[config.mk]
export PLATFORM = asap7
export DESIGN_NAME = bluetooth_response
export DESIGN_NICKNAME = d
export VERILOG_FILES = /design/src/rtl/bluetooth_response.sv
export SDC_FILE = /design/constraint.sdc
export NUM_CORES = 1
export LEC_CHECK = 0
export BUFFER_PORTS_ARGS = -buffer_cell BUFx2_ASAP7_75t_R
export CORE_UTILIZATION = 64
export CORNER = BC
export CTS_BUF_LIST = BUFx4_ASAP7_75t_R
export DETAILED_ROUTE_END_ITERATION = 10
export PLACE_DENSITY = 0.87
export SYNTH_ARGS = -nofsm -noshare
export SYNTH_HDL_FRONTEND = slang
export SYNTH_SLANG_ARGS = --single-unit
[constraint.sdc]
# times in ps, capacitances in fF
create_clock -name clk -period 420 [get_ports clk]
set_clock_uncertainty 20 [all_clocks]
set_input_delay 21 -clock clk [delete_from_list [all_inputs] [get_ports clk]]
set_output_delay 21 -clock clk [all_outputs]
set_load 0.5 [all_outputs]
[src/rtl/bluetooth_response.sv]
// UART packet receiver for a Bluetooth module: HEADER, 8 payload bytes and a checksum byte.
// Optional checksum verification is enabled by defining BLUETOOTH_RESP_CHECKSUM_EN.
module bluetooth_response #(
    parameter int          CLKS_PER_BIT = 868,
    parameter logic [7:0]  HEADER       = 8'hAA
) (
    input  logic        clk,
    input  logic        rst,
    input  logic        rx_bluetooth,
    output logic [63:0] resp_bluetooth_data,
    output logic        resp_bluetooth_valid,
    output logic        resp_bluetooth_err,
    output logic        resp_bluetooth_busy
);

    localparam int CNT_W = $clog2(CLKS_PER_BIT + 1);
    localparam logic [CNT_W-1:0] FULL_CNT = CNT_W'(CLKS_PER_BIT - 1);
    localparam logic [CNT_W-1:0] HALF_CNT = CNT_W'(CLKS_PER_BIT / 2 - 1);

    typedef enum logic [1:0] {RX_IDLE, RX_START, RX_DATA, RX_STOP} rx_state_t;
    typedef enum logic [1:0] {HUNT, PAYLOAD, CHECK, DONE} pkt_state_t;

    rx_state_t        rx_state;
    pkt_state_t       pkt_state;
    logic             rx_meta;
    logic             rx_sync;
    logic             rx_prev;
    logic [CNT_W-1:0] clk_cnt;
    logic [2:0]       bit_idx;
    logic [7:0]       rx_shift;
    logic             byte_strobe;
    logic             frame_err;
    logic [3:0]       byte_idx;
    logic [63:0]      shift_reg;
`ifdef BLUETOOTH_RESP_CHECKSUM_EN
    logic [7:0]       acc;
`endif

    // Byte receiver; rx_prev lets a held-low line (break) avoid retriggering.
    always_ff @(posedge clk) begin
        if (!rst) begin
            rx_meta     <= 1'b1;
            rx_sync     <= 1'b1;
            rx_prev     <= 1'b1;
            rx_state    <= RX_IDLE;
            clk_cnt     <= '0;
            bit_idx     <= '0;
            rx_shift    <= '0;
            byte_strobe <= 1'b0;
            frame_err   <= 1'b0;
        end else begin
            rx_meta     <= rx_bluetooth;
            rx_sync     <= rx_meta;
            rx_prev     <= rx_sync;
            byte_strobe <= 1'b0;
            frame_err   <= 1'b0;
            case (rx_state)
                RX_IDLE: begin
                    clk_cnt <= '0;
                    bit_idx <= '0;
                    if (rx_prev && !rx_sync)
                        rx_state <= RX_START;
                end
                RX_START: begin
                    if (clk_cnt == HALF_CNT) begin
                        clk_cnt  <= '0;
                        rx_state <= rx_sync ? RX_IDLE : RX_DATA;
                    end else begin
                        clk_cnt <= clk_cnt + 1'b1;
                    end
                end
                RX_DATA: begin
                    if (clk_cnt == FULL_CNT) begin
                        clk_cnt  <= '0;
                        rx_shift <= {rx_sync, rx_shift[7:1]};
                        if (bit_idx == 3'd7)
                            rx_state <= RX_STOP;
                        else
                            bit_idx <= bit_idx + 1'b1;
                    end else begin
                        clk_cnt <= clk_cnt + 1'b1;
                    end
                end
                RX_STOP: begin
                    if (clk_cnt == FULL_CNT) begin
                        clk_cnt  <= '0;
                        rx_state <= RX_IDLE;
                        if (rx_sync)
                            byte_strobe <= 1'b1;
                        else
                            frame_err <= 1'b1;
                    end else begin
                        clk_cnt <= clk_cnt + 1'b1;
                    end
                end
                default: rx_state <= RX_IDLE;
            endcase
        end
    end

    // Packet assembler; framing errors are only reported once a packet has started.
    always_ff @(posedge clk) begin
        if (!rst) begin
            pkt_state            <= HUNT;
            byte_idx             <= '0;
            shift_reg            <= '0;
            resp_bluetooth_data  <= '0;
            resp_bluetooth_valid <= 1'b0;
            resp_bluetooth_err   <= 1'b0;
            resp_bluetooth_busy  <= 1'b0;
`ifdef BLUETOOTH_RESP_CHECKSUM_EN
            acc                  <= '0;
`endif
        end else begin
            resp_bluetooth_valid <= 1'b0;
            resp_bluetooth_err   <= 1'b0;
            case (pkt_state)
                HUNT: begin
                    resp_bluetooth_busy <= 1'b0;
                    if (byte_strobe && rx_shift == HEADER) begin
                        byte_idx            <= '0;
`ifdef BLUETOOTH_RESP_CHECKSUM_EN
                        acc                 <= '0;
`endif
                        pkt_state           <= PAYLOAD;
                        resp_bluetooth_busy <= 1'b1;
                    end
                end
                PAYLOAD: begin
                    if (frame_err) begin
                        resp_bluetooth_err  <= 1'b1;
                        resp_bluetooth_busy <= 1'b0;
                        pkt_state           <= HUNT;
                    end else if (byte_idx == 4'd8) begin
                        pkt_state <= CHECK;
                    end else if (byte_strobe) begin
                        shift_reg <= {shift_reg[55:0], rx_shift};
`ifdef BLUETOOTH_RESP_CHECKSUM_EN
                        acc       <= acc ^ rx_shift;
`endif
                        byte_idx  <= byte_idx + 1'b1;
                    end
                end
                CHECK: begin
                    if (frame_err) begin
                        resp_bluetooth_err  <= 1'b1;
                        resp_bluetooth_busy <= 1'b0;
                        pkt_state           <= HUNT;
                    end else if (byte_strobe) begin
`ifdef BLUETOOTH_RESP_CHECKSUM_EN
                        if (rx_shift == acc) begin
                            pkt_state <= DONE;
                        end else begin
                            resp_bluetooth_err  <= 1'b1;
                            resp_bluetooth_busy <= 1'b0;
                            pkt_state           <= HUNT;
                        end
`else
                        pkt_state <= DONE;
`endif
                    end
                end
                DONE: begin
                    resp_bluetooth_data  <= shift_reg;
                    resp_bluetooth_valid <= 1'b1;
                    resp_bluetooth_busy  <= 1'b0;
                    pkt_state            <= HUNT;
                end
                default: pkt_state <= HUNT;
            endcase
        end
    end

endmodule

==> run_results.csv, run 1 <==
group,metric,value,unit
run_status,status,"finished clean",
critical_path,cpMaxStageDelayCell,"NAND2x2",
pwr,power.density,9050,nW/um2
synthesis,synth_top_cell_area_share,0.499,
critical_path,crit_required,454,ps
drt,vias,6020,
sta,slew_violations,0,
synthesis,synth_area_leaders,"DFFHQNx1, OA211x2, NAND2x1, INVx1, BUFx2",
critical_path,critPathMaxFanout,51,
synthesis,yosys_warnings,1,
finish,register_area,48.1,um2
die,rows,45,
placed_design,dp_hpwl,1050,um
drt,routed_wl,1510,um
sta,holdWs,5.26,ps
die,die_w,14.3,um
flow_run,maxCapViolations,0,
drt,dr.first_iter.drc_count,231,
synthesis,syn_inst,717,
synthesis,syn_area,96.5,um2
critical_path,cp.arrival,319,ps
grt,grt_use_total,0.0908,
sta,period_needed,284,ps
die,coreArea,148,um2
sta,max_freq,3520,MHz
critical_path,startpoint_type,"flop",
critical_path,reg2reg_depth,6,
die,ios,70,
grt,grt-ovfl-total,0,
critical_path,r2r-start,"byte_idx[0]$_SDFFE_PN0P_",
critical_path,path_class,"reg -> reg",
sta,rsz0062_at_grt,"false",
clocking,cts_buffer_depth,2,
synthesis,async_flop_share,0,
hold_path,hp-start,"rx_bluetooth",
placed_design,placed_cell_area,100,um2
critical_path,critical_path.cell_chain,"INVx1, OR4x1, NAND2x2, BUFx3, NAND2x1, OA211x2",
finish,final_cells,866,
pwr,vdd_ir_drop_max,2360,uV
clocking,clk_pin_slew,20,ps
finish,diodes,0,
critical_path,cp.depth,6,
hold_path,min_path_type,"in -> reg",
drt,final_antenna_net_count,0,
sta,setup_tns,0,ps
placed_design,io_buffer_count,69,
clocking,insertion_delay,56,ps
finish,drive_gt1_frac,0.360,
critical_path,cp_top_family,"simple AND/OR/NAND/NOR gates",
die,dieHeight,14.3,um
finish,stdcell_area,103,um2
drt,dr.pass1.iters,4,
synthesis,ys.flop_type,"DFFHQNx1",
clocking,htree_num_levels,4,
sta,worst_pin_slew,191,ps
critical_path,path_buf_inv,2,
clocking,cts_root_buffer,"BUFx4",
synthesis,synth_seq_cells,165,
finish,multiInputGateArea,38.3,um2
grt,first_global_vias,5665,
pwr,leakagePower,72.1,nW
sta,max_slew_margin,0.404,
grt,grt_start_max_net_pins,79,
synthesis,synthesis.nets,720,
grt,grt_first_pass_wirelength,2490,um
die,initial_core_util,0.651,
drt,drc,0,
critical_path,crit_start,"byte_idx[0]$_SDFFE_PN0P_",
clocking,cts_buffers,17,
synthesis,synth_largest_area_cell,"DFFHQNx1",
sta,final_hold_viol_count,0,
synthesis,ys_seq_area_frac,0.499,
finish,nets,766,
critical_path,critPathMaxStageDelay,72,ps
critical_path,critPathCaptureType,"flop",
finish,syn_to_final_growth,7.21,%
clocking,cts_tree,"done",
clocking,clkSinkCount,165,
synthesis,syn_avg_cell_area,0.135,um2
sta,period_share,0.677,
finish,fill_cells,742,
hold_path,holdPathStages,6,
placed_design,gp_congestion,0.531,
drt,wl_per_cell,1.74,um
placed_design,dpl.cell_count,830,
die,dieArea,204,um2
drt,vias_per_cell,6.95,
sta,setup_viol,0,
synthesis,synth_cell_types,30,
==> synthesized netlist by cell type (2+ instances only) <==
cell,number
AND2x2,6
AND2x4,2
AND3x1,17
AND4x1,4
AO21x1,3
AO221x1,2
AOI21x1,2
BUFx2,37
BUFx3,6
BUFx6f,7
DFFHQNx1,165
INVx1,125
NAND2x1,148
OA211x2,141
OA21x2,9
OAI21x1,4
OR2x2,6
OR3x1,9
OR4x1,7
OR5x1,7
==> power by group <==
group	switching, mW	leakage (nW)	internal, mW	total, mW
clock network	0.216	2.14	0.120	0.336
logic	0.00803	42.8	0.00271	0.0108
registers	0.000635	27.1	0.588	0.589
total	0.225	72.1	0.711	0.936
==> layout make-up <==
cell class              count  share of cell area
multi-input cells         375               0.371
repair buffers             79              0.0577
clock inverters            14              0.0106
flip-flops and latches    165               0.465
inverters                 125              0.0529
clock buffers              18              0.0178
well taps                  90              0.0254
==> path summary, 6_finish.rpt <==
path / endpoint / slack [ps]
setup / recovery: shift_reg[51]$_SDFFE_PN0P_ / 136
hold / removal: rx_meta$_SDFF_PN1_ / 5
setup reg to reg: shift_reg[51]$_SDFFE_PN0P_ / 136
hold reg to reg: rx_sync$_SDFF_PN1_ / 11
==> cell usage in the layout (no fill, tap or decap) <==
cell type / Yosys / layout
INVx1: 125 / 125
NAND2x2: 1 / 1
BUFx3: 6 / 4
AO221x1: 2 / 2
XNOR2x1: 1 / 1
OA21x2: 9 / 9
DFFHQNx1: 165 / 165
OAI21x1: 4 / 4
OR4x1: 7 / 7
AOI211x1: 1 / 1
BUFx6f: 7 / 2
INVx5: 0 / 4
OR2x2: 6 / 6
AND3x1: 17 / 17
INVx3: 0 / 3
AND4x1: 4 / 4
OA211x2: 141 / 141
NOR2x2: 0 / 1
OR5x1: 7 / 7
AND5x1: 1 / 1
INVx2: 0 / 5
OR3x1: 9 / 9
AO21x1: 3 / 3
BUFx4: 0 / 18
AOI21x1: 2 / 2
BUFx2: 37 / 73
INVx4: 0 / 2
NAND3x1: 1 / 1
AND2x4: 2 / 2
NAND2x1: 148 / 148
XOR2x2: 1 / 1
AND2x2: 6 / 6
AND4x2: 1 / 1
==> routing by layer <==
layer | vias to the layer above | routed length, um | track usage | share of wire
M1 | 2459 | - | - | -
M3 | 339 | 761 | 0.182 | 0.50
M6 | 0 | 0 | 0 | 0
M2 | 3158 | 587 | 0.201 | 0.39
M5 | 0 | 49 | 0.0341 | 0.032
M4 | 64 | 112 | 0.0262 | 0.074
M7 | - | 0 | 0 | 0
==> cell families (layout without fill, tap and decap cells) <==
group | Yosys count | after routing | synth area share
AND/OR/NAND/NOR | 211 | 211 | 0.198
XOR/XNOR | 2 | 2 | 0.00348
flip-flops | 165 | 165 | 0.499
buffers and inverters | 177 | 236 | 0.105
AO/OA/AOI/OAI | 162 | 162 | 0.195
==> per-stage QoR <==
| step | utilization | total power, mW | worst slack [ps] |
|---|---|---|---|
| after global routing | 0.697 | 0.954 | 127 |
| after floorplan | - | 0.624 | 209 |
| after detailed placement | 0.676 | 0.623 | 134 |
| after CTS | 0.697 | 0.939 | 138 |
| after global placement | 0.676 | 0.623 | 142 |
| final | 0.697 | 0.936 | 136 |
==> worst reg2reg max path: stages (launching register included) <==
cell and delay [ps]:
DFFHQNx1 47, INVx1 16, OR4x1 40, NAND2x2 73
BUFx3 50, NAND2x1 11, OA211x2 26
==> what timing repair did <==
item	4_1_cts	5_1_grt
setup buffers	0	0
resized for setup	0	0
hold buffers	4	0
endpoints found under the hold margin	1	0
No activity file was read; power rests on OpenSTA's default activity.
==> run 2: changes to the inputs <==
- ABC_AREA: default -> 1
- CORE_UTILIZATION: 64 -> 55
- PLACE_DENSITY: 0.87 -> 0.79
- clock period: 420 -> 240 ps (I/O delays scaled with it)
==> run 2 against run 1 <==
Net effect:
- cell area is 11% higher
- fmax is 21% higher
- setup slack worse by 130 ps
- combinational power grew to 13 times the previous value
- flip-flop and latch count stayed put
- sequential share of layout area is 4.6 points lower
- core utilization is 9.4 points lower
- critical path type unchanged
- critical endpoint is now shift_reg[1]$_SDFFE_PN0P_
- largest cell class unchanged
- largest power group unchanged
==> run_results.csv, run 2 <==
group,metric,value,unit
run_status,status,"finished clean",
pwr,leakagePower,73.0,nW
synthesis,synthesis.nets,781,
placed_design,io_buffer_count,69,
clocking,cts_buffer_depth,2,
pwr,vdd_ir_drop_max,4820,uV
critical_path,r2r-start,"pkt_state[1]$_SDFFE_PN0P_",
finish,syn_to_final_growth,8.64,%
critical_path,critPathMaxFanout,60,
pwr,switching_share,0.280,
critical_path,r2r-end,"shift_reg[1]$_SDFFE_PN0P_",
drt,wl_per_cell,1.64,um
placed_design,gp_congestion,0.535,
hold_path,hp-start,"rx_bluetooth",
clocking,cts-resized-gates,0,
critical_path,path_class,"reg -> reg",
synthesis,synth_seq_cells,165,
synthesis,syn_area,106,um2
pwr,p_clk_frac,0.341,
synthesis,async_flop_share,0,
drt,final_antenna_net_count,0,
finish,final_common_cell,"DFFHQNx1",
die,initial_core_util,0.556,
clocking,htree_num_levels,4,
sta,period_share,0.978,
die,dieHeight,15.9,um
flow_run,maxCapViolations,0,
clocking,insertion_delay,57,ps
drt,routed_wl,1570,um
clocking,cts_tree,"done",
sta,rsz0062_at_grt,"false",
drt,dr.first_iter.drc_count,199,
die,coreArea,190,um2
placed_design,post-place-ws,30.0,ps
grt,grt_start_max_net_pins,67,
synthesis,ys.flop_type,"DFFHQNx1",
drt,vias,6161,
critical_path,crit_start,"pkt_state[1]$_SDFFE_PN0P_",
pwr,power.density,15700,nW/um2
die,dieArea,252,um2
finish,drive_gt1_frac,0.335,
critical_path,reg2reg_depth,8,
synthesis,ys_seq_area_frac,0.455,
synthesis,synth_area_leaders,"DFFHQNx1, OA21x2, AOI211x1, NOR2x1, INVx1",
synthesis,synth_top_cell_area_share,0.455,
synthesis,synth_largest_area_cell,"DFFHQNx1",
sta,slew_violations,0,
clocking,clk_pin_slew,21,ps
synthesis,yosysMostFrequentCell,"DFFHQNx1",
grt,grt-ovfl-total,0,
sta,max_freq,4260,MHz
die,rows,51,
sta,setup_tns,0,ps
sta,final_hold_viol_count,0,
hold_path,min_path_type,"in -> reg",
drt,vias_per_cell,6.42,
clocking,cts_root_buffer,"BUFx4",
sta,setup_viol,0,
grt,grt_first_pass_wirelength,2680,um
critical_path,startpoint_type,"flop",
pwr,switchingPower,0.505,mW
finish,final_cells,959,
hold_path,whs_endpoint,"rx_meta$_SDFF_PN1_",
die,ios,70,
drt,drc,0,
synthesis,syn_inst,778,
sta,period_needed,235,ps
placed_design,dpl.cell_count,919,
placed_design,dp_hpwl,1100,um
pwr,comb_power_share,0.076,
finish,layout_common_cells,"DFFHQNx1, INVx1, OA21x2",
finish,nets,847,
pwr,p_int,1.30,mW
sta,max_slew_margin,0.665,
synthesis,yosys_warnings,1,
clocking,cts_buffers,17,
clocking,clkSinkCount,165,
critical_path,r2r_setup_slack,5,ps
finish,diodes,0,
grt,first_global_vias,5840,
sta,fin_ws,5.33,ps
sta,worst_pin_slew,107,ps
critical_path,cp.arrival,257,ps
synthesis,synthTopCellsByCount,"DFFHQNx1, INVx1, OA21x2",
critical_path,critPathCaptureType,"flop",
die,die_w,15.9,um
synthesis,syn_avg_cell_area,0.136,um2
grt,grt_use_total,0.0816,
hold_path,holdPathStages,7,
pwr,power_frac_seq,0.583,
critical_path,crit_required,263,ps
drt,dr.pass1.iters,4,
synthesis,synth_cell_types,29,
==> run 2: cell count changes after synthesis, sizes merged, moves of 21 or more <==
cell,before,now
NAND2,149,16
INV,125,161
OA21,9,125
AO21,3,24
AOI21,2,27
OA211,141,1
NOR2,1,106
AOI211,1,56
==> run 2: final cells by class <==
cell class	instances	area, um2
sequential	165	48.1
multi-input combinational	407	45.7
clock buffer	17	1.74
timing repair buffer	92	7.74
inverter	161	7.10
tap	102	2.97
fill	940	75.5
clock inverter	15	1.53
==> run 2: cell families (layout without fill, tap and decap cells) <==
family | Yosys count | in the layout | synth area share
AOI/OAI and AO/OA | 245 | 245 | 0.277
DFF | 165 | 165 | 0.455
and+or+nand+nor | 155 | 155 | 0.144
buffers and inverters | 206 | 285 | 0.113
xor gates and xnor gates | 7 | 7 | 0.0106
==> run 2: worst max-delay path by stage <==
stage / end / slack [ps] / cells after the start
after floorplan: clk_cnt[8]$_SDFF_PN0_ / 39 / 7
after global placement: shift_reg[56]$_SDFFE_PN0P_ / 32 / 8
after detailed placement: shift_reg[15]$_SDFFE_PN0P_ / 30 / 8
after CTS: shift_reg[15]$_SDFFE_PN0P_ / 24 / 8
after global routing: shift_reg[15]$_SDFFE_PN0P_ / 6 / 8
final: shift_reg[1]$_SDFFE_PN0P_ / 5 / 8
==> run 2: power by group through the flow <==
stage,clock network (mW),registers (mW),logic [mW]
final,0.614,1.05,0.137
after detailed placement,0,1.09,0.134
after global routing,0.649,1.05,0.144
after CTS,0.619,1.05,0.138
after floorplan,0,1.09,0.123
after global placement,0,1.09,0.134
==> run 2: what timing repair did <==
action / CTS / global route
setup buffers: 0 / 0
hold buffers: 8 / 0
hold endpoints to repair: 119 / 0
==> run 2: critical path: stages (launching register included) <==
cell,delay (ps)
DFFHQNx1,55
INVx2,13
NOR2x2,11
INVx2,12
NOR2x2,11
NAND2x2,16
BUFx24,27
NOR2x1,18
AOI211x1,13
==> run 2: metrics by stage <==
step	util	hold slack [ps]	area [um2]	power [mW]
finish	0.604	8.85	115	1.80
global route	0.604	4.99	115	1.84
CTS	0.604	4.64	115	1.81
detailed placement	0.583	8.95	111	1.23
global placement	0.583	8.70	111	1.23
floorplan	-	-2.76	106	1.22
==> run 2: layer usage <==
layer / vias to the layer above / global-route usage / part of all wire / wire length [um]
M1: 2600 / - / - / -
M2: 3304 / 0.188 / 0.41 / 647
M3: 196 / 0.159 / 0.49 / 772
M4: 61 / 0.0238 / 0.058 / 92
M5: 0 / 0.0286 / 0.038 / 60
M6: 0 / 0 / 0 / 0
M7: - / 0 / 0 / 0
==> run 3: changes to the inputs <==
- CORE_MARGIN: default -> 1.5
==> run 3 against run 2 <==
Net effect:
- sequential share of layout area is essentially flat
- clock power shrank 1%
- critical path depth shrank 1
- via count increased by 3.4%
- setup slack improved by 3.5 ps
- core utilization rose by 1.2 points
- fmax up 1.5%
- cell area about the same
- register-to-register slack improved by 3 ps
- largest power group unchanged
==> run_results.csv, run 3 (synthesized netlist as in run 2, its figures left out) <==
group,metric,value,unit
critical_path,critPathMaxStageDelay,48,ps
clocking,cts_root_buffer,"BUFx4",
sta,fin_ws,8.81,ps
critical_path,path_class,"reg -> reg",
die,die_w,16.9,um
finish,drive_gt1_frac,0.336,
critical_path,cpMaxStageDelayCell,"DFFHQNx1",
hold_path,min_path_type,"in -> reg",
placed_design,io_buffer_count,69,
placed_design,post-place-ws,20.0,ps
die,dieHeight,16.9,um
sta,holdWs,5.03,ps
clocking,cts_buffers,17,
grt,first_global_vias,6119,
pwr,leakagePower,72.3,nW
critical_path,r2r-start,"byte_idx[3]$_SDFFE_PN0P_",
clocking,clk_pin_slew,21,ps
critical_path,cp.arrival,254,ps
critical_path,crit_required,263,ps
finish,diodes,0,
die,coreArea,187,um2
finish,syn_to_final_growth,8.67,%
hold_path,whs_endpoint,"shift_reg[0]$_SDFFE_PN0P_",
sta,period_needed,231,ps
placed_design,placed_cell_area,111,um2
finish,final_cells,958,
drt,dr.pass1.iters,2,
drt,routed_wl,1680,um
drt,vias_per_cell,6.65,
finish,nets,848,
flow_run,maxCapViolations,0,
clocking,clkSinkCount,165,
die,initial_core_util,0.567,
critical_path,r2r-end,"shift_reg[49]$_SDFFE_PN0P_",
die,dieArea,284,um2
sta,setup_tns,0,ps
grt,grt-ovfl-total,0,
pwr,power,1.79,mW
pwr,vdd_ir_drop_max,4360,uV
drt,wl_per_cell,1.76,um
placed_design,dp_hpwl,1220,um
sta,slew_violations,0,
sta,max_freq,4330,MHz
hold_path,holdPathStages,6,
drt,dr.first_iter.drc_count,121,
finish,final_util,0.616,
run_status,status,"finished clean",
drt,final_antenna_net_count,0,
critical_path,r2r_setup_slack,9,ps
clocking,insertion_delay,57,ps
drt,vias,6371,
hold_path,hp-start,"rst",
critical_path,critPathMaxFanout,52,
clocking,cts_buffer_depth,2,
placed_design,gp_congestion,0.555,
sta,max_slew_margin,0.700,
finish,fill_cells,940,
clocking,cts-resized-gates,0,
critical_path,reg2reg_depth,7,
sta,period_share,0.963,
grt,grt_use_total,0.0745,
grt,grt_first_pass_wirelength,2840,um
sta,worst_pin_slew,95.9,ps
sta,setup_viol,0,
finish,final_common_cell,"DFFHQNx1",
drt,drc,0,
grt,grt_start_max_net_pins,53,
pwr,power.density,15600,nW/um2
die,ios,70,
die,rows,50,
finish,layout_common_cells,"DFFHQNx1, INVx1, OA21x2",
sta,rsz0062_at_grt,"false",
critical_path,startpoint_type,"flop",
finish,stdcell_area,115,um2
critical_path,critical_path.cell_chain,"INVx1, AND3x4, NOR2x2, NAND2x2, BUFx24, NOR2x1, AOI211x1",
sta,final_hold_viol_count,0,
clocking,cts_tree,"done",
critical_path,critPathCaptureType,"flop",
placed_design,dpl.cell_count,918,
clocking,htree_num_levels,4,
==> run 3: repair_timing <==
action	CTS	global route
setup buffers	0	0
hold buffers	8	0
endpoints found under the hold margin	123	0
==> run 3: layer usage <==
layer,vias to the layer above,track usage,routed length [um]
M7,-,0,0
M6,0,0,0
M5,0,0.0165,40
M4,66,0.0221,105
M3,241,0.152,851
M2,3462,0.170,686
M1,2602,-,-
==> run 3: report_power, final <==
part	total [mW]	switching, mW	internal (mW)
combinational	0.139	0.0918	0.0474
clock	0.605	0.397	0.208
sequential	1.05	0.00976	1.04
total	1.79	0.498	1.30
==> run 3: final cells by class <==
class                           instances  area [um2]  area share
Inverter                              161        7.10      0.0618
Sequential cell                       165        48.1       0.419
Multi-Input combinational cell        407        45.7       0.398
Clock buffer                           17        1.74      0.0151
Timing Repair Buffer                   93        7.65      0.0666
Tap cell                              100        2.92      0.0254
Clock inverter                         15        1.71      0.0148
==> run 3: worst max-delay path: cells and delay by family, from the launching register on <==
family | cells | cell delay, ps
flops | 1 | 48
compound gates | 1 | 14
simple gates | 4 | 70
buf+inv | 2 | 45
==> run 3: worst max path at each step <==
stage	slack [ps]	to	from	depth (start not counted)
4_1_cts	13	shift_reg[10]$_SDFFE_PN0P_	byte_idx[3]$_SDFFE_PN0P_	7
3_3_place_gp	25	shift_reg[28]$_SDFFE_PN0P_	byte_idx[3]$_SDFFE_PN0P_	7
6_report	9	shift_reg[49]$_SDFFE_PN0P_	byte_idx[3]$_SDFFE_PN0P_	7
5_1_grt	3	shift_reg[31]$_SDFFE_PN0P_	byte_idx[3]$_SDFFE_PN0P_	7
2_1_floorplan	39	clk_cnt[8]$_SDFF_PN0_	clk_cnt[0]$_SDFF_PN0_	7
3_5_place_dp	20	shift_reg[10]$_SDFFE_PN0P_	byte_idx[3]$_SDFFE_PN0P_	7
